The PDK used here is ASAP7 with modified .lib files: the timing, capacitance and power values were changed, while the .lef, .gds and wire RC files are unchanged. All results below are for the modified .lib, and differ from what the original PDK gives.

$ cat config.mk
export PLATFORM = asap7
export DESIGN_NAME = clk3_tick_timer
export DESIGN_NICKNAME = d
export VERILOG_FILES = /design/src/rtl/clk3_tick_timer.sv
export SDC_FILE = /design/constraint.sdc
export NUM_CORES = 1
export LEC_CHECK = 0
export BUFFER_PORTS_ARGS = -buffer_cell BUFx2_ASAP7_75t_R
export CAP_MARGIN = 20
export CORE_MARGIN = 1.5
export CORE_UTILIZATION = 35
export CORNER = WC
export DETAILED_ROUTE_END_ITERATION = 8
export PLACE_DENSITY = 0.59
export SLEW_MARGIN = 20
export SYNTH_ARGS = -nofsm -noshare
export SYNTH_HDL_FRONTEND = slang
export SYNTH_SLANG_ARGS = --single-unit
export TNS_END_PERCENT = 20
export WC_NLDM_LIB_FILES = /design/modified/asap7sc7p5t_AO_RVT_SS_nldm_211120.lib /design/modified/asap7sc7p5t_INVBUF_RVT_SS_nldm_220122.lib /design/modified/asap7sc7p5t_OA_RVT_SS_nldm_211120.lib /design/modified/asap7sc7p5t_SIMPLE_RVT_SS_nldm_211120.lib /design/modified/asap7sc7p5t_SEQ_RVT_SS_nldm_220123.lib
$ cat constraint.sdc
# times in ps, capacitances in fF
create_clock -name clk3 -period 330 [get_ports clk3]
set_input_delay 16.5 -clock clk3 [delete_from_list [all_inputs] [get_ports clk3]]
set_output_delay 16.5 -clock clk3 [all_outputs]
set_load 2 [all_outputs]
$ cat src/rtl/clk3_tick_timer.sv
`default_nettype none
// ============================================================================
// Module      : clk3_tick_timer
// Description : Programmable periodic / one-shot tick timer running in the
//               divided clk3 domain. A prescaler feeds a period down-counter.
//               Each terminal count gives a 1-cycle tick. The tick sets a
//               sticky irq and loads a single-entry event record that is
//               drained with a valid/ready handshake.
// Revision    : 1.0 - initial release
// ============================================================================
module clk3_tick_timer #(
  parameter int CNT_W = 16,
  parameter int PRE_W = 4,
  parameter int EVT_W = 8
) (
  input  logic             clk3,
  input  logic             rst_n,
  input  logic [CNT_W-1:0] cfg_period,
  input  logic [PRE_W-1:0] cfg_prescale,
  input  logic             cfg_oneshot,
  input  logic             start,
  input  logic             stop,
  input  logic             irq_clr,
  output logic             running,
  output logic [CNT_W-1:0] count,
  output logic             tick,
  output logic             irq,
  output logic             evt_valid,
  output logic [EVT_W-1:0] evt_seq,
  input  logic             evt_ready,
  output logic             overrun
);

  localparam logic [CNT_W-1:0] CNT_ONE = {{(CNT_W-1){1'b0}}, 1'b1};
  localparam logic [PRE_W-1:0] PRE_ONE = {{(PRE_W-1){1'b0}}, 1'b1};
  localparam logic [EVT_W-1:0] EVT_ONE = {{(EVT_W-1){1'b0}}, 1'b1};

  typedef enum logic [1:0] {
    ST_IDLE = 2'd0,
    ST_RUN  = 2'd1,
    ST_DONE = 2'd2
  } state_t;

  state_t           state;
  logic [PRE_W-1:0] prescaler;
  // Configuration captured on start and refreshed at every reload, so a
  // mid-period change to the cfg inputs only takes effect at a boundary.
  logic [PRE_W-1:0] prescale_q;
  logic             oneshot_q;
  logic [EVT_W-1:0] seq_cnt;

  // Prescaler terminal: one count-down enable every (prescale_q+1) cycles.
  logic en;
  // Downstream consumes the held record on this edge.
  logic accept;

  assign en     = (state == ST_RUN) && (prescaler == prescale_q);
  assign accept = evt_valid & evt_ready;

  // Control FSM with prescaler, down-counter and registered tick/running.
  // Priority: stop over start over normal counting.
  always_ff @(posedge clk3) begin
    if (!rst_n) begin
      state      <= ST_IDLE;
      running    <= 1'b0;
      count      <= '0;
      prescaler  <= '0;
      prescale_q <= '0;
      oneshot_q  <= 1'b0;
      tick       <= 1'b0;
    end else begin
      tick <= 1'b0;
      if (stop) begin
        // Hold count and prescaler where they are.
        state   <= ST_IDLE;
        running <= 1'b0;
      end else if (start) begin
        // Load (or restart from RUN): fresh period, prescaler cleared.
        state      <= ST_RUN;
        running    <= 1'b1;
        count      <= cfg_period;
        prescaler  <= '0;
        prescale_q <= cfg_prescale;
        oneshot_q  <= cfg_oneshot;
      end else if (state == ST_RUN) begin
        if (en) begin
          prescaler <= '0;
          if (count != '0) begin
            count <= count - CNT_ONE;
          end else begin
            tick <= 1'b1;
            if (oneshot_q) begin
              // Count stays at zero and the timer parks until restarted.
              state   <= ST_DONE;
              running <= 1'b0;
            end else begin
              count      <= cfg_period;
              prescale_q <= cfg_prescale;
              oneshot_q  <= cfg_oneshot;
            end
          end
        end else begin
          prescaler <= prescaler + PRE_ONE;
        end
      end
    end
  end

  // Sticky interrupt: a tick pulse sets it and wins over a coincident clear.
  always_ff @(posedge clk3) begin
    if (!rst_n) begin
      irq <= 1'b0;
    end else if (tick) begin
      irq <= 1'b1;
    end else if (irq_clr) begin
      irq <= 1'b0;
    end
  end

  // Single-entry event record. A tick loads it when empty or when the held
  // record leaves on the same edge; otherwise the new event is dropped and
  // overrun latches. The sequence counter advances on every tick either way.
  always_ff @(posedge clk3) begin
    if (!rst_n) begin
      evt_valid <= 1'b0;
      evt_seq   <= '0;
      seq_cnt   <= '0;
      overrun   <= 1'b0;
    end else if (tick) begin
      seq_cnt <= seq_cnt + EVT_ONE;
      if (!evt_valid || accept) begin
        evt_valid <= 1'b1;
        evt_seq   <= seq_cnt;
      end else begin
        overrun <= 1'b1;
      end
    end else if (accept) begin
      evt_valid <= 1'b0;
    end
  end

endmodule
`default_nettype wire

$ cat asap7_excerpts/config.mk
# Some lines of asap7/config.mk
# A value set with ?= is a default, which the design's own settings replace.
export DONT_USE_CELLS          = *x1p*_ASAP7* *xp*_ASAP7*
export DONT_USE_CELLS          += SDF* ICG*
export IO_PLACER_H             ?= M4
export IO_PLACER_V             ?= M5
export MIN_ROUTING_LAYER       ?= M2
export MIN_CLK_ROUTING_LAYER   ?= M4
export MAX_ROUTING_LAYER       ?= M7
$ cat asap7_excerpts/tech.lef
# Some lines of asap7/lef/asap7_tech_1x_201209.lef
LAYER M2
  TYPE ROUTING ;
  DIRECTION HORIZONTAL ;
  WIDTH 0.018 ;
  PITCH 0.045 0.036 ;
END M2
LAYER M3
  TYPE ROUTING ;
  DIRECTION VERTICAL ;
  PITCH 0.036 ;
  WIDTH 0.018 ;
END M3
LAYER M4
  TYPE ROUTING ;
  DIRECTION HORIZONTAL ;
  PITCH 0.048 ;
  WIDTH 0.024 ;
END M4
LAYER M5
  TYPE ROUTING ;
  DIRECTION VERTICAL ;
  PITCH 0.048 ;
  WIDTH 0.024 ;
END M5
LAYER M6
  TYPE ROUTING ;
  DIRECTION HORIZONTAL ;
  PITCH 0.064 ;
  WIDTH 0.032 ;
END M6
LAYER M7
  TYPE ROUTING ;
  DIRECTION VERTICAL ;
  PITCH 0.064 ;
  WIDTH 0.032 ;
  TYPE ROUTING ;
  DIRECTION VERTICAL ;
END M7
# Some lines of asap7/lef/asap7sc7p5t_28_R_1x_220121a.lef
SITE asap7sc7p5t
  CLASS CORE ;
  SIZE 0.054 BY 0.270 ;
END asap7sc7p5t
$ cat asap7_excerpts/setRC.tcl
# Some lines of asap7/setRC.tcl
# Resistance in kohm and capacitance in fF, per um of wire. Final timing uses extracted values instead.
set_layer_rc -layer M2 -resistance 4.62311E-02 -capacitance 1.84542E-01
set_layer_rc -layer M3 -resistance 3.63251E-02 -capacitance 1.53955E-01
set_layer_rc -layer M4 -resistance 2.03083E-02 -capacitance 1.89434E-01
set_layer_rc -layer M5 -resistance 1.93005E-02 -capacitance 1.71593E-01
set_layer_rc -layer M6 -resistance 1.18619E-02 -capacitance 1.76146E-01
set_layer_rc -layer M7 -resistance 1.25311E-02 -capacitance 1.47030E-01
set_wire_rc -signal -resistance 3.23151E-02 -capacitance 1.73323E-01
set_wire_rc -clock -resistance 5.13971E-02 -capacitance 1.44549E-01
$ cat asap7_excerpts/modified/cells.lib
/* modified .lib (not the original values) */
/* Excerpt of the modified library that the flow read. It holds, for a selection of cell families,
   the type with the most instances after synthesis (run 1). Some cells of the worst setup path
   after layout (run 1) are included. Delay tables are given for some arcs of that path, cut to the
   rows and columns near its slews and loads. Of an arc's conditions, only those that set its delay
   on the path are kept. The other tables are samples, cut to their first index points. All files
   have the units and conditions of the first. Everything else is left out. */
/* /design/modified/asap7sc7p5t_AO_RVT_SS_nldm_211120.lib (modified) */
library (asap7sc7p5t_AO_RVT_SS_nldm_211120) {
  delay_model : table_lookup;
  capacitive_load_unit (1,ff);
  leakage_power_unit : "1pW";
  time_unit : "1ps";
  voltage_unit : "1V";
  nom_voltage : 0.63;
  lu_table_template (delay_template_7x7_x1) {
    variable_1 : input_net_transition;
    variable_2 : total_output_net_capacitance;
  }
  cell (AO21x1_ASAP7_75t_R) {
    area : 0.08748;
    leakage_power () {
      value : 1834.91;
    }
    pin (Y) {
      direction : output;
      function : "(A1 * A2) + (B)";
      timing () {
        related_pin : "A1";
        timing_sense : positive_unate;
        timing_type : combinational;
        cell_rise (delay_template_7x7_x1) {
          index_1 ("5, 10, 20");
          index_2 ("0.72, 1.44, 2.88");
          values ( \
            "15.2088, 18.4452, 24.4078", \
            "15.9871, 19.2254, 25.1871", \
            "17.4924, 20.7096, 26.6733" \
          );
        }
      }
    }
    pin (A1) {
      direction : input;
      capacitance : 0.545376;
    }
    pin (A2) {
      direction : input;
      capacitance : 0.559947;
    }
    pin (B) {
      direction : input;
      capacitance : 0.560889;
    }
  }
}
/* /design/modified/asap7sc7p5t_INVBUF_RVT_SS_nldm_220122.lib (modified) */
library (asap7sc7p5t_INVBUF_RVT_SS_nldm_211120) {
  lu_table_template (delay_template_7x7_x1) {
    variable_1 : input_net_transition;
    variable_2 : total_output_net_capacitance;
  }
  cell (BUFx2_ASAP7_75t_R) {
    area : 0.0729;
    leakage_power () {
      value : 1848.18;
    }
    pin (Y) {
      direction : output;
      function : "A";
      timing () {
        related_pin : "A";
        timing_sense : positive_unate;
        timing_type : combinational;
        cell_rise (delay_template_7x7_x1) {
          index_1 ("5, 10, 20");
          index_2 ("1.44, 2.88");
          values ( \
            "17.5731, 21.3875", \
            "18.939, 22.7704", \
            "21.5258, 25.3227" \
          );
        }
      }
    }
    pin (A) {
      direction : input;
      capacitance : 0.5065;
    }
  }
  cell (INVx1_ASAP7_75t_R) {
    area : 0.04374;
    leakage_power () {
      value : 975.878;
    }
    pin (Y) {
      direction : output;
      function : "!A";
      timing () {
        related_pin : "A";
        timing_sense : negative_unate;
        timing_type : combinational;
        cell_rise (delay_template_7x7_x1) {
          index_1 ("5, 10");
          index_2 ("0.72, 1.44, 2.88");
          values ( \
            "8.54499, 12.576, 20.5357", \
            "10.0667, 14.1256, 22.0943" \
          );
        }
      }
    }
    pin (A) {
      direction : input;
      capacitance : 0.538252;
    }
  }
}
/* /design/modified/asap7sc7p5t_OA_RVT_SS_nldm_211120.lib (modified) */
library (asap7sc7p5t_OA_RVT_SS_nldm_211120) {
  lu_table_template (delay_template_7x7_x1) {
    variable_1 : input_net_transition;
    variable_2 : total_output_net_capacitance;
  }
  power_lut_template (power_template_7x7_x1) {
    variable_1 : input_transition_time;
    variable_2 : total_output_net_capacitance;
  }
  cell (OA21x2_ASAP7_75t_R) {
    area : 0.10206;
    leakage_power () {
      value : 3543.87;
    }
    pin (Y) {
      direction : output;
      function : "(A1 * B) + (A2 * B)";
      timing () {
        related_pin : "A1";
        timing_sense : positive_unate;
        timing_type : combinational;
        cell_rise (delay_template_7x7_x1) {
          index_1 ("5, 10, 20");
          index_2 ("1.44, 2.88");
          values ( \
            "19.6282, 23.3997", \
            "20.6235, 24.4001", \
            "22.8675, 26.6261" \
          );
        }
      }
      internal_power () {
        related_pin : "B";
        when : "(!A1 * A2)";
        rise_power (power_template_7x7_x1) {
          index_1 ("5, 10, 20");
          index_2 ("1.44, 2.88, 5.76");
          values ( \
            "0.174821, 0.1825, 0.189655", \
            "0.172375, 0.179784, 0.187062", \
            "0.168243, 0.174953, 0.182221" \
          );
        }
      }
    }
    pin (A1) {
      direction : input;
      capacitance : 0.564306;
    }
    pin (A2) {
      direction : input;
      capacitance : 0.597216;
    }
    pin (B) {
      direction : input;
      capacitance : 0.584769;
    }
  }
}
/* /design/modified/asap7sc7p5t_SIMPLE_RVT_SS_nldm_211120.lib (modified) */
library (asap7sc7p5t_SIMPLE_RVT_SS_nldm_211120) {
  lu_table_template (delay_template_7x7_x1) {
    variable_1 : input_net_transition;
    variable_2 : total_output_net_capacitance;
  }
  power_lut_template (power_template_7x7_x1) {
    variable_1 : input_transition_time;
    variable_2 : total_output_net_capacitance;
  }
  cell (AND2x2_ASAP7_75t_R) {
    area : 0.08748;
    leakage_power () {
      value : 1806.77;
    }
    pin (Y) {
      direction : output;
      function : "(A * B)";
      internal_power () {
        related_pin : "B";
        rise_power (power_template_7x7_x1) {
          index_1 ("5, 10, 20");
          index_2 ("1.44, 2.88, 5.76");
          values ( \
            "0.126352, 0.131857, 0.136747", \
            "0.124807, 0.129947, 0.13497", \
            "0.121575, 0.126336, 0.131079" \
          );
        }
      }
    }
    pin (A) {
      direction : input;
      capacitance : 0.469871;
    }
    pin (B) {
      direction : input;
      capacitance : 0.514907;
    }
  }
  cell (AND2x4_ASAP7_75t_R) {
    area : 0.1458;
    pin (Y) {
      direction : output;
      function : "(A * B)";
      timing () {
        related_pin : "B";
        timing_sense : positive_unate;
        timing_type : combinational;
        cell_fall (delay_template_7x7_x1) {
          index_1 ("10, 20");
          index_2 ("2.88, 5.76");
          values ( \
            "23.9205, 27.7692", \
            "26.9081, 30.7444" \
          );
        }
      }
    }
    pin (A) {
      direction : input;
      capacitance : 1.00045;
    }
    pin (B) {
      direction : input;
      capacitance : 0.960617;
    }
  }
  cell (NAND2x1_ASAP7_75t_R) {
    area : 0.08748;
    leakage_power () {
      value : 907.711;
    }
    pin (Y) {
      direction : output;
      function : "(!A) + (!B)";
      timing () {
        related_pin : "A";
        timing_sense : negative_unate;
        timing_type : combinational;
        cell_rise (delay_template_7x7_x1) {
          index_1 ("5, 10, 20");
          index_2 ("0.72, 1.44");
          values ( \
            "10.2654, 13.5204", \
            "11.393, 14.676", \
            "13.8191, 17.0821" \
          );
        }
      }
    }
    pin (A) {
      direction : input;
      capacitance : 0.971144;
    }
    pin (B) {
      direction : input;
      capacitance : 0.970666;
    }
  }
  cell (NOR2x1_ASAP7_75t_R) {
    area : 0.08748;
    leakage_power () {
      value : 1514.83;
    }
    pin (Y) {
      direction : output;
      function : "(!A * !B)";
      timing () {
        related_pin : "A";
        timing_sense : negative_unate;
        timing_type : combinational;
        cell_rise (delay_template_7x7_x1) {
          index_1 ("5, 10");
          index_2 ("0.72, 1.44");
          values ( \
            "10.3191, 13.7602", \
            "11.5268, 14.9934" \
          );
        }
      }
    }
    pin (A) {
      direction : input;
      capacitance : 0.799174;
    }
    pin (B) {
      direction : input;
      capacitance : 0.812306;
    }
  }
  cell (OR3x1_ASAP7_75t_R) {
    area : 0.08748;
    leakage_power () {
      value : 913.322;
    }
    pin (Y) {
      direction : output;
      function : "(A) + (B) + (C)";
    }
    pin (A) {
      direction : input;
      capacitance : 0.565654;
    }
    pin (B) {
      direction : input;
      capacitance : 0.52623;
    }
    pin (C) {
      direction : input;
      capacitance : 0.526767;
    }
  }
  cell (OR5x2_ASAP7_75t_R) {
    area : 0.13122;
    pin (Y) {
      direction : output;
      function : "(A) + (B) + (C) + (D) + (E)";
      timing () {
        related_pin : "E";
        timing_sense : positive_unate;
        timing_type : combinational;
        cell_fall (delay_template_7x7_x1) {
          index_1 ("20, 40");
          index_2 ("1.44, 2.88");
          values ( \
            "97.8709, 106.748", \
            "101.262, 110.15" \
          );
        }
      }
    }
    pin (A) {
      direction : input;
      capacitance : 0.496849;
    }
    pin (B) {
      direction : input;
      capacitance : 0.445035;
    }
    pin (C) {
      direction : input;
      capacitance : 0.443334;
    }
    pin (D) {
      direction : input;
      capacitance : 0.445748;
    }
    pin (E) {
      direction : input;
      capacitance : 0.484637;
    }
  }
  cell (XOR2x1_ASAP7_75t_R) {
    area : 0.17496;
    pin (Y) {
      direction : output;
      function : "(A * !B) + (!A * B)";
      timing () {
        related_pin : "B";
        timing_sense : positive_unate;
        timing_type : combinational;
        when : "!A";
        cell_fall (delay_template_7x7_x1) {
          index_1 ("20, 40");
          index_2 ("0.72, 1.44, 2.88");
          values ( \
            "30.6189, 33.2186, 37.2095", \
            "35.7747, 38.1576, 42.1701" \
          );
        }
      }
    }
    pin (A) {
      direction : input;
      capacitance : 1.06976;
    }
    pin (B) {
      direction : input;
      capacitance : 1.07561;
    }
  }
  cell (XOR2x2_ASAP7_75t_R) {
    area : 0.16038;
    leakage_power () {
      value : 4311.9;
    }
    pin (Y) {
      direction : output;
      function : "(A * !B) + (!A * B)";
    }
    pin (A) {
      direction : input;
      capacitance : 0.643914;
    }
    pin (B) {
      direction : input;
      capacitance : 0.684879;
    }
  }
}
/* /design/modified/asap7sc7p5t_SEQ_RVT_SS_nldm_220123.lib (modified) */
library (asap7sc7p5t_SEQ_RVT_SS_nldm_220123) {
  lu_table_template (delay_template_7x7) {
    variable_1 : input_net_transition;
    variable_2 : total_output_net_capacitance;
  }
  power_lut_template (passive_power_template_7x1) {
    variable_1 : input_transition_time;
  }
  cell (DFFHQNx1_ASAP7_75t_R) {
    area : 0.2916;
    leakage_power () {
      value : 4407.54;
    }
    pin (QN) {
      direction : output;
      function : "IQN";
      timing () {
        related_pin : "CLK";
        timing_sense : non_unate;
        timing_type : rising_edge;
        cell_fall (delay_template_7x7) {
          index_1 ("40, 80, 160");
          index_2 ("0.72, 1.44");
          values ( \
            "62.5291, 68.92", \
            "70.7213, 77.1055", \
            "82.1767, 88.5654" \
          );
        }
      }
    }
    pin (CLK) {
      direction : input;
      capacitance : 0.410907;
      internal_power () {
        when : "(!D * !QN)";
        fall_power (passive_power_template_7x1) {
          index_1 ("5, 10, 20");
          values ( \
            "0.311398, 0.309947, 0.30712" \
          );
        }
      }
    }
    pin (D) {
      direction : input;
      capacitance : 0.482748;
    }
    ff (IQN,IQNN) {
      clocked_on : "CLK";
      next_state : "!D";
    }
  }
}
The following results are with the modified .lib, not the original.
[Cells and area after synthesis (run 1), for the excerpt's cell types]
Cells by type
  DFFHQNx1: count 47, area 13.705 um^2
  INVx1: count 37, area 1.618 um^2
  AND2x2: count 25, area 2.187 um^2
  OA21x2: count 18, area 1.837 um^2
  OR3x1: count 17, area 1.487 um^2
  AO21x1: count 15, area 1.312 um^2
  NAND2x1: count 14, area 1.225 um^2
  BUFx2: count 14, area 1.021 um^2
  NOR2x1: count 8, area 0.700 um^2
  XOR2x2: count 7, area 1.123 um^2
  XOR2x1: count 1, area 0.175 um^2
  AND2x4: count 1, area 0.146 um^2
  OR5x2: count 1, area 0.131 um^2
  types not in the excerpt (21): count 98, area 11.620 um^2
  all cells: count 303, area 38.287 um^2

[Cell delays on the worst setup path of the routed design (run 1)]
With extracted wires. A load is pins plus wire; the timer also models wire resistance, so a delay can differ from the table's value at that load.
Launch
  path kind: register -> register
  clock arrival at the launching flip-flop: 58.4 ps
Arcs
  DFFHQNx1: pins CLK -> QN, transitions rise -> fall, wire delay to the input 0.0 ps, slew at the input 47.4 ps, output load 1.18 fF, arc delay 68.1 ps
  OR5x2: pins E -> Y, transitions fall -> fall, wire delay to the input 0.1 ps, slew at the input 28.0 ps, output load 1.21 fF, arc delay 97.8 ps
  OR3x1: pins B -> Y, transitions fall -> fall, wire delay to the input 0.1 ps, slew at the input 33.2 ps, output load 1.11 fF, arc delay 56.1 ps
  OR2x2: pins B -> Y, transitions fall -> fall, wire delay to the input 0.1 ps, slew at the input 25.3 ps, output load 1.64 fF, arc delay 44.9 ps
  XOR2x1: pins B -> Y, transitions fall -> fall, wire delay to the input 0.1 ps, slew at the input 20.4 ps, output load 1.09 fF, arc delay 32.0 ps
  AND2x4: pins B -> Y, transitions fall -> fall, wire delay to the input 0.1 ps, slew at the input 18.2 ps, output load 0.54 fF, arc delay 23.3 ps
At the end point
  arrival time: 381.0 ps
  required time: 387.9 ps
  path slack: 6.9 ps

The following results are with the modified .lib, not the original.
==> run summary, run 1 <==
critical path class - register to register
cells along the critical path - OR5x2 > OR3x1 > OR2x2 > XOR2x1 > AND2x4
final worst path period share - 0.9790
DR iter-0 viols - 80
reg-to-reg endpoint - seq_cnt[7]
CTS tree - done
row cnt - 38
Yosys cell types - 34
CP Launch Type - register
Seq pwr share - 0.345
Die Ht - 13.46 µm
vias in the first global route - 2976
WL final - 878 µm
CP bufs+invs - 0
Root Driver - BUFx2
IO buf count - 55
Worst Tran Pin Value - 152.1 ps
synthesized net count - 330
outcome - completed
CTS buffer count - 5
Worst slew margin - 0.5246
worst vdd ir - 0.002178 V
Final Util - 0.4566
slowest CP cell - OR5x2
number of remaining DRC errors - 0
drt pass-1 iters - 4
Bufs on Longest Clock Path - 2
post-layout power - 303.7 µW
P&R area growth vs syn - 27.53%
largest net degree at the start of global routing - 34
Die Footprint - 181.1 µm²
first-pass GRT wire length - 1426 µm
Detailed Place HPWL - 660.1 µm
CP Capture Point - seq_cnt[7]
CP delay by family, top - simple AND/OR/NAND/NOR gates
Sw Pwr - 121.3 µW
drt via density - 6.290
Final GP Congestion - 0.5413
MaxCap Viol Count - 0
CP max stage delay - 98 ps
most frequent cells in the layout - BUFx2 (119), DFFHQNx1 (47), INVx1 (37)
Worst-path clk slew - 47 ps
Worst-Skew Late Latency - 59 ps
clock skew - 6.631 ps
Final #Nets - 440
RSZ-0062 raised after global routing - true
Critical Path RT - 388 ps
Comb pwr share - 0.476
# setup viols final - 0
setup TNS - 0 ps
share of layout cells above drive strength 1 - 0.4928
FF-to-FF setup slack - 7 ps
clock group share of total power - 0.179
CTS Sinks - 47
htree depth - 2
r2r startpoint - seq_cnt[3]
filler cell count - 549
hold_sp - cfg_period[13]
commonest non-fill, non-tap cell in the layout - BUFx2
CP Data Arrival Time - 381 ps
Critical Path End Type - register
Max FO, Critical Path - 2
Final min period - 323.1 ps
Pins Over Slew Limit - 0
Syn Area/Cell - 0.1264 µm²
via count - 3082
synthesized instance count - 303
Worst path depth - 5
initial core utilization - 0.3581
core area - 106.9 µm²
FMAX - 3095 MHz
Post-Syn Area - 38.29 µm²
sw frac - 0.3993
I/O pins - 56
asr flop ratio synth - 0
Internal - 181.7 µW
CP startpoint - seq_cnt[3]
post-synthesis sequential area ratio - 0.3580
dominant synthesized flop cell - DFFHQNx1
r2r worst-path depth - 5
synth warn - 1
#FFs+latches synth - 47
Die Width - 13.46 µm
antenna viol nets, final - 0
Hold WC Path Type - input port to register
Final Hold Fails - 0
All-Layer GR Usage - 0.05993
Static Leak - 713.4 nW
Antenna Cells - 0
Pwr per Cell Area - 6221 nW/µm²
GRT overflow - 0
WL/cell - 1.792 µm
kinds of logic after synthesis:
logic type,count (synthesis),synth area share
xor+xnor,8,0.03389
compound gates,82,0.2411
buf+inv,55,0.07959
flops,47,0.3580
simple gates,111,0.2875
final cells by class:
cell class | count | area (µm²) | area share
clock inverter | 2 | 0.1458 | 0.002986
clock buffer | 6 | 0.4374 | 0.008958
inverter | 37 | 1.618 | 0.03314
multi-input combinational | 201 | 21.53 | 0.4410
sequential | 47 | 13.71 | 0.2807
timing repair buffer | 121 | 9.171 | 0.1878
tap | 76 | 2.216 | 0.04539
worst min-delay path, cell delays in order:
cell and delay (ps):
BUFx2 16, BUFx2 19, AO22x1 17, AO32x1 17
metrics by stage:
step | setup WS, ps | hold WS, ps | cells | instance area [µm²]
2_1_floorplan | -18.98 | 27.62 | 303 | 38.29
3_3_place_gp | 12.85 | 43.61 | 457 | 46.41
3_5_place_dp | 10.63 | 43.64 | 457 | 46.41
4_1_cts | 5.279 | 0.02848 | 480 | 48.08
5_1_grt | -1.234 | 0.9238 | 490 | 48.83
6_report | 6.920 | 4.325 | 490 | 48.83
sequential cells by signal, summed over array words and instances, names as in the netlist, 2 cells and up:
signal and count:
count 16, evt_seq 8, seq_cnt 8, prescale_q 4, state 2, prescaler 4
Yosys cell counts, types with 3 or more instances:
master / number / area share
AND4x1: 9 / 0.024
NOR2x1: 8 / 0.018
OR3x1: 17 / 0.039
AOI21x1: 5 / 0.015
DFFHQNx1: 47 / 0.36
BUFx2: 14 / 0.027
AND2x2: 25 / 0.057
OAI21x1: 11 / 0.034
NAND2x1: 14 / 0.032
AO32x1: 14 / 0.043
INVx1: 37 / 0.042
AO21x1: 15 / 0.034
OR4x1: 3 / 0.0080
OR2x2: 3 / 0.0069
NOR3x1: 7 / 0.029
OA211x2: 13 / 0.040
AND3x1: 13 / 0.030
BUFx3: 3 / 0.0069
AND3x2: 3 / 0.0080
OA21x2: 18 / 0.048
XOR2x2: 7 / 0.029
power by group through the flow:
stage	Clock (mW)	Combinational, mW	Sequential [mW]
6_report	0.0545	0.145	0.105
3_5_place_dp	0	0.141	0.109
2_1_floorplan	0	0.108	0.109
4_1_cts	0.0559	0.144	0.105
3_3_place_gp	0	0.141	0.109
5_1_grt	0.0600	0.153	0.105
metal layers:
layer / wire length [µm] / track usage / vias to the layer above
M1: - / - / 1287
M2: 368 / 0.1404 / 1619
M3: 394 / 0.1119 / 149
M4: 88 / 0.02460 / 27
M5: 27 / 0.01580 / 0
M6: 0 / 0 / 0
M7: 0 / 0 / -
worst min-delay path by stage:
stage	endpoint	depth (start not counted)
floorplan	irq	2
global placement	irq	3
detailed placement	irq	3
CTS	prescale_q[3]	3
global route	count[3]	4
finish	count[13]	4
timing repair:
action | 4_1_cts | 5_1_grt
setup buffers | 0 | 0
hold endpoints to repair | 15 | 10
hold buffers | 15 | 10
gates resized for setup | 0 | 1
setup endpoints to repair | 0 | 5
No activity file was read; power rests on OpenSTA's default activity.
==> inputs of run 2 (changes only) <==
Settings changed: CORE_UTILIZATION 35 to 51, PLACE_DENSITY 0.59 to 0.79.
The following results are with the modified .lib, not the original.
==> run 2 against run 1 <==
Against the previous run:
- clock skew grew 0.55 ps
- fmax is essentially flat
- hold slack lost 2.2 ps
- routed wire length shrank 6.2%
- register-to-register slack is essentially flat
- core utilization grew 21 points
- clock power is essentially flat
- first-iteration DRC count shrank 7.5%
- combinational power is essentially flat
- clock-buffer cell count shrank 1
- largest power group unchanged
==> run summary, run 2 (synthesis results as in run 1) <==
outcome - completed
Worst-Skew Late Latency - 60 ps
Worst slew margin - 0.5351
Die Width - 11.66 µm
Pins Over Slew Limit - 0
# setup viols final - 0
CTS Sinks - 47
multi-input combinational cell area - 21.53 µm²
cells along the critical path - AND5x1 > BUFx3 > AND4x1 > AOI21x1 > OR3x1 > AO33x2
biggest regs - count: 16 flops, evt_seq: 8 flops, seq_cnt: 8 flops
clock group share of total power - 0.180
Internal - 180.3 µW
CTS buffer count - 5
antenna viol nets, final - 0
FMAX - 3097 MHz
I/O pins - 56
RSZ-0062 raised after global routing - true
Final min period - 322.9 ps
storage element area - 13.71 µm²
largest net degree at the start of global routing - 32
r2r worst-path depth - 6
WL final - 824 µm
Final #Nets - 438
CP Data Arrival Time - 380 ps
reg-to-reg endpoint - count[15]
max reg flops - 16
row cnt - 31
Worst-path clk slew - 48 ps
CTS tree - done
Detailed Place HPWL - 627.1 µm
All-Layer GR Usage - 0.07383
Seq pwr share - 0.345
DR iter-0 viols - 74
Die Footprint - 136.0 µm²
clock skew - 7.182 ps
CP delay by family, top - simple AND/OR/NAND/NOR gates
Worst path depth - 6
Final Hold Fails - 0
drt via density - 6.540
IO buf count - 55
CP Capture Point - count[15]
Bufs on Longest Clock Path - 2
setup TNS - 0 ps
P&R area growth vs syn - 26.05%
number of remaining DRC errors - 0
Critical Path End Type - register
Sw Pwr - 121.9 µW
critical path class - register to register
commonest non-fill, non-tap cell in the layout - BUFx2
worst vdd ir - 0.001960 V
CP Launch Type - register
most flop-heavy register - count
fin cells - 474
Max FO, Critical Path - 9
Final GP Congestion - 0.5578
placed insts - 442
initial core utilization - 0.5294
first-pass GRT wire length - 1341 µm
slowest CP cell - DFFHQNx1
GRT overflow - 0
Static Leak - 710.4 nW
Hold WC Path Type - input port to register
drt pass-1 iters - 3
Comb pwr share - 0.475
CP bufs+invs - 1
final worst path period share - 0.9785
CP max stage delay - 70 ps
via count - 3100
Die Ht - 11.66 µm
most frequent cells in the layout - BUFx2 (116), DFFHQNx1 (47), INVx1 (37)
r2r startpoint - count[3]
Antenna Cells - 0
Pwr per Cell Area - 6277 nW/µm²
WL/cell - 1.738 µm
MaxCap Viol Count - 0
Critical Path RT - 387 ps
Root Driver - BUFx2
CP startpoint - count[3]
Worst Tran Pin Value - 148.8 ps
htree depth - 2
vias in the first global route - 2962
sw frac - 0.4025
FF-to-FF setup slack - 7 ps
share of layout cells above drive strength 1 - 0.4903
filler cell count - 371
core area - 72.32 µm²
run 2: worst min path at each step:
stage	startpoint	endpoint	slack (ps)	cells past startpoint
global placement	irq_clr	irq	43	3
finish	stop	prescaler[0]	2	4
global route	cfg_period[9]	count[9]	0.2	4
detailed placement	irq_clr	irq	43	3
floorplan	irq_clr	irq	28	2
CTS	evt_ready	overrun	0.04	4
run 2: layer usage:
layer,wire (µm),up-vias,track usage
M4,63,31,0.02557
M5,26,0,0.02244
M1,-,1283,-
M6,0,0,0
M3,406,158,0.1521
M7,0,-,0
M2,328,1628,0.1572
run 2: worst reg2reg max path: cells and delay by family (launching register included):
kind	cells	stage delay, ps
and+or+nand+nor	3	167
buffers and inverters	1	32
DFF	1	70
AOI/OAI and AO/OA	2	51
run 2: area by class of cell:
cell class                 instances  share of cell area
inverter                          37             0.03353
clock inverter                     3            0.004834
multi-input combinational        201              0.4462
sequential                        47              0.2840
clock buffer                       5            0.007553
timing repair buffer             119              0.1864
tap                               62             0.03746
run 2: power groups by stage:
stage	sequential, mW	clock [mW]	combinational [mW]
floorplan	0.109	0	0.108
global placement	0.108	0	0.138
detailed placement	0.108	0	0.140
CTS	0.105	0.0544	0.142
global route	0.105	0.0582	0.151
finish	0.105	0.0545	0.144
run 2: through the flow:
stage          setup slack (ps)  power (mW)  utilization  hold slack [ps]  area, µm²
3_3_place_gp              15.10      0.2469       0.6343            43.02      45.87
6_report                  7.082      0.3029       0.6673            2.112      48.26
3_5_place_dp              12.74      0.2483       0.6343            43.48      45.87
5_1_grt                -0.02809      0.3142       0.6673           0.2069      48.26
2_1_floorplan            -18.98      0.2176            -            27.62      38.29
4_1_cts                   3.510      0.3013       0.6577          0.03939      47.56
run 2: repair_timing:
action,4_1_cts,5_1_grt
hold buffers,15,9
resized for setup,0,3
setup buffers,0,0
endpoints found under the setup margin,0,5
hold endpoints to repair,15,9
==> inputs of run 3 (changes only) <==
Settings changed: GPL_ROUTABILITY_DRIVEN set to 0, PLACE_DENSITY 0.79 to 0.8.
The following results are with the modified .lib, not the original.
==> run 3 against run 2 <==
Against the previous run:
- via count is 0.61% higher
- combinational power barely moved
- sequential power hardly changed
- clock power rose by 14%
- critical path type unchanged
- highest routed layer unchanged
==> run summary, run 3 (synthesis results as in run 1) <==
dpl ws - 8.700 ps
CP Capture Point - count[15]
htree depth - 2
DR iter-0 viols - 72
antenna viol nets, final - 0
Worst-path clk slew - 47 ps
Critical Path End Type - register
Worst path depth - 6
CTS tree - done
CTS Sinks - 47
CTS buffer count - 5
clock skew - 6.581 ps
Post-CTS Setup Inserts - 0
All-Layer GR Usage - 0.07022
Root Driver - BUFx2
r2r worst-path depth - 6
CP Launch Type - register
Die Footprint - 136.0 µm²
WL final - 797 µm
share of layout cells above drive strength 1 - 0.4891
CP max stage delay - 68 ps
drt pass-1 iters - 3
placed insts - 441
final worst setup slack - 7.083 ps
critical path class - register to register
initial core utilization - 0.5294
first-pass GRT wire length - 1284 µm
final worst path period share - 0.9785
Detailed Place HPWL - 608 µm
Max FO, Critical Path - 9
CP delay by family, top - simple AND/OR/NAND/NOR gates
biggest regs - count: 16 flops, evt_seq: 8 flops, seq_cnt: 8 flops
IO buf count - 55
DP Area - 45.72 µm²
CP bufs+invs - 1
number of remaining DRC errors - 0
vias in the first global route - 2909
FMAX - 3097 MHz
CP Data Arrival Time - 379 ps
Worst-Skew Late Latency - 59 ps
max reg flops - 16
row cnt - 31
Final min period - 322.9 ps
fin cells - 473
WL/cell - 1.685 µm
Hold WC Path Type - input port to register
drt via density - 6.594
core area - 72.32 µm²
reg-to-reg endpoint - count[15]
Final #Nets - 437
CP startpoint - count[4]
largest net degree at the start of global routing - 37
via count - 3119
filler cell count - 375
r2r startpoint - count[4]
Die Width - 11.66 µm
Antenna Cells - 0
Pins Over Slew Limit - 0
worst vdd ir - 0.002331 V
RSZ-0062 raised after global routing - false
post-layout power - 308.7 µW
P&R area growth vs syn - 26.01%
I/O pins - 56
outcome - completed
slowest CP cell - DFFHQNx1
MaxCap Viol Count - 0
commonest non-fill, non-tap cell in the layout - BUFx2
Die Ht - 11.66 µm
most flop-heavy register - count
GRT overflow - 0
Critical Path RT - 386 ps
Final Util - 0.6671
Worst slew margin - 0.5416
final instance area - 48.25 µm²
Bufs on Longest Clock Path - 2
Pwr per Cell Area - 6398 nW/µm²
Final Hold Fails - 0
Worst Tran Pin Value - 146.7 ps
# setup viols final - 0
FF-to-FF setup slack - 7 ps
most frequent cells in the layout - BUFx2 (115), DFFHQNx1 (47), INVx1 (37)
Static Leak - 709.4 nW
cells along the critical path - AND5x1 > BUFx3 > AND4x1 > AOI21x1 > OR3x1 > AO33x2
[run 3: stage by stage]
stage,hold slack [ps],setup TNS [ps]
global route,0.3708,0
finish,3.838,0
detailed placement,43.10,0
floorplan,27.62,-49.18
CTS,0.8979,0
global placement,43.03,0
[run 3: tightest hold or removal path: stages]
cell	delay, ps
BUFx2	17
OA21x2	14
AO21x1	15
AO32x1	22
[run 3: what timing repair did]
item | 4_1_cts | 5_1_grt
hold endpoints to repair | 15 | 7
setup endpoints to repair | 0 | 5
gates resized for setup | 0 | 2
hold buffers | 17 | 7
[run 3: layer usage]
layer  wire [µm]  GRT usage  vias up  part of all wire
M3           368     0.1375      199              0.46
M1             -          -     1281                 -
M2           307     0.1592     1608              0.39
M4            95    0.02703       31              0.12
M7             0          0        -                 0
M5            26    0.01728        0             0.033
M6             0          0        0                 0
[run 3: how the worst min path moves through the flow]
stage | startpoint | cells after the start | to
after global placement | irq_clr | 3 | irq
final | cfg_period[4] | 4 | count[4]
after global routing | cfg_period[3] | 4 | count[3]
after CTS | cfg_prescale[2] | 3 | prescale_q[2]
after floorplan | irq_clr | 2 | irq
after detailed placement | irq_clr | 3 | irq
[run 3: area by class of cell]
| type | count | area (µm²) | area share |
|---|---|---|---|
| Clock buffer | 6 | 0.5686 | 0.01179 |
| Sequential cell | 47 | 13.71 | 0.2841 |
| Multi-Input combinational cell | 201 | 21.53 | 0.4464 |
| Clock inverter | 2 | 0.1750 | 0.003626 |
| Tap cell | 62 | 1.808 | 0.03747 |
| Inverter | 37 | 1.618 | 0.03354 |
| Timing Repair Buffer | 118 | 8.835 | 0.1831 |
[run 3: where the power goes]
group	internal (mW)	switching, mW	total (mW)
Clock	0.0196	0.0422	0.0619
Combinational	0.0683	0.0733	0.142
Sequential	0.0991	0.00532	0.105
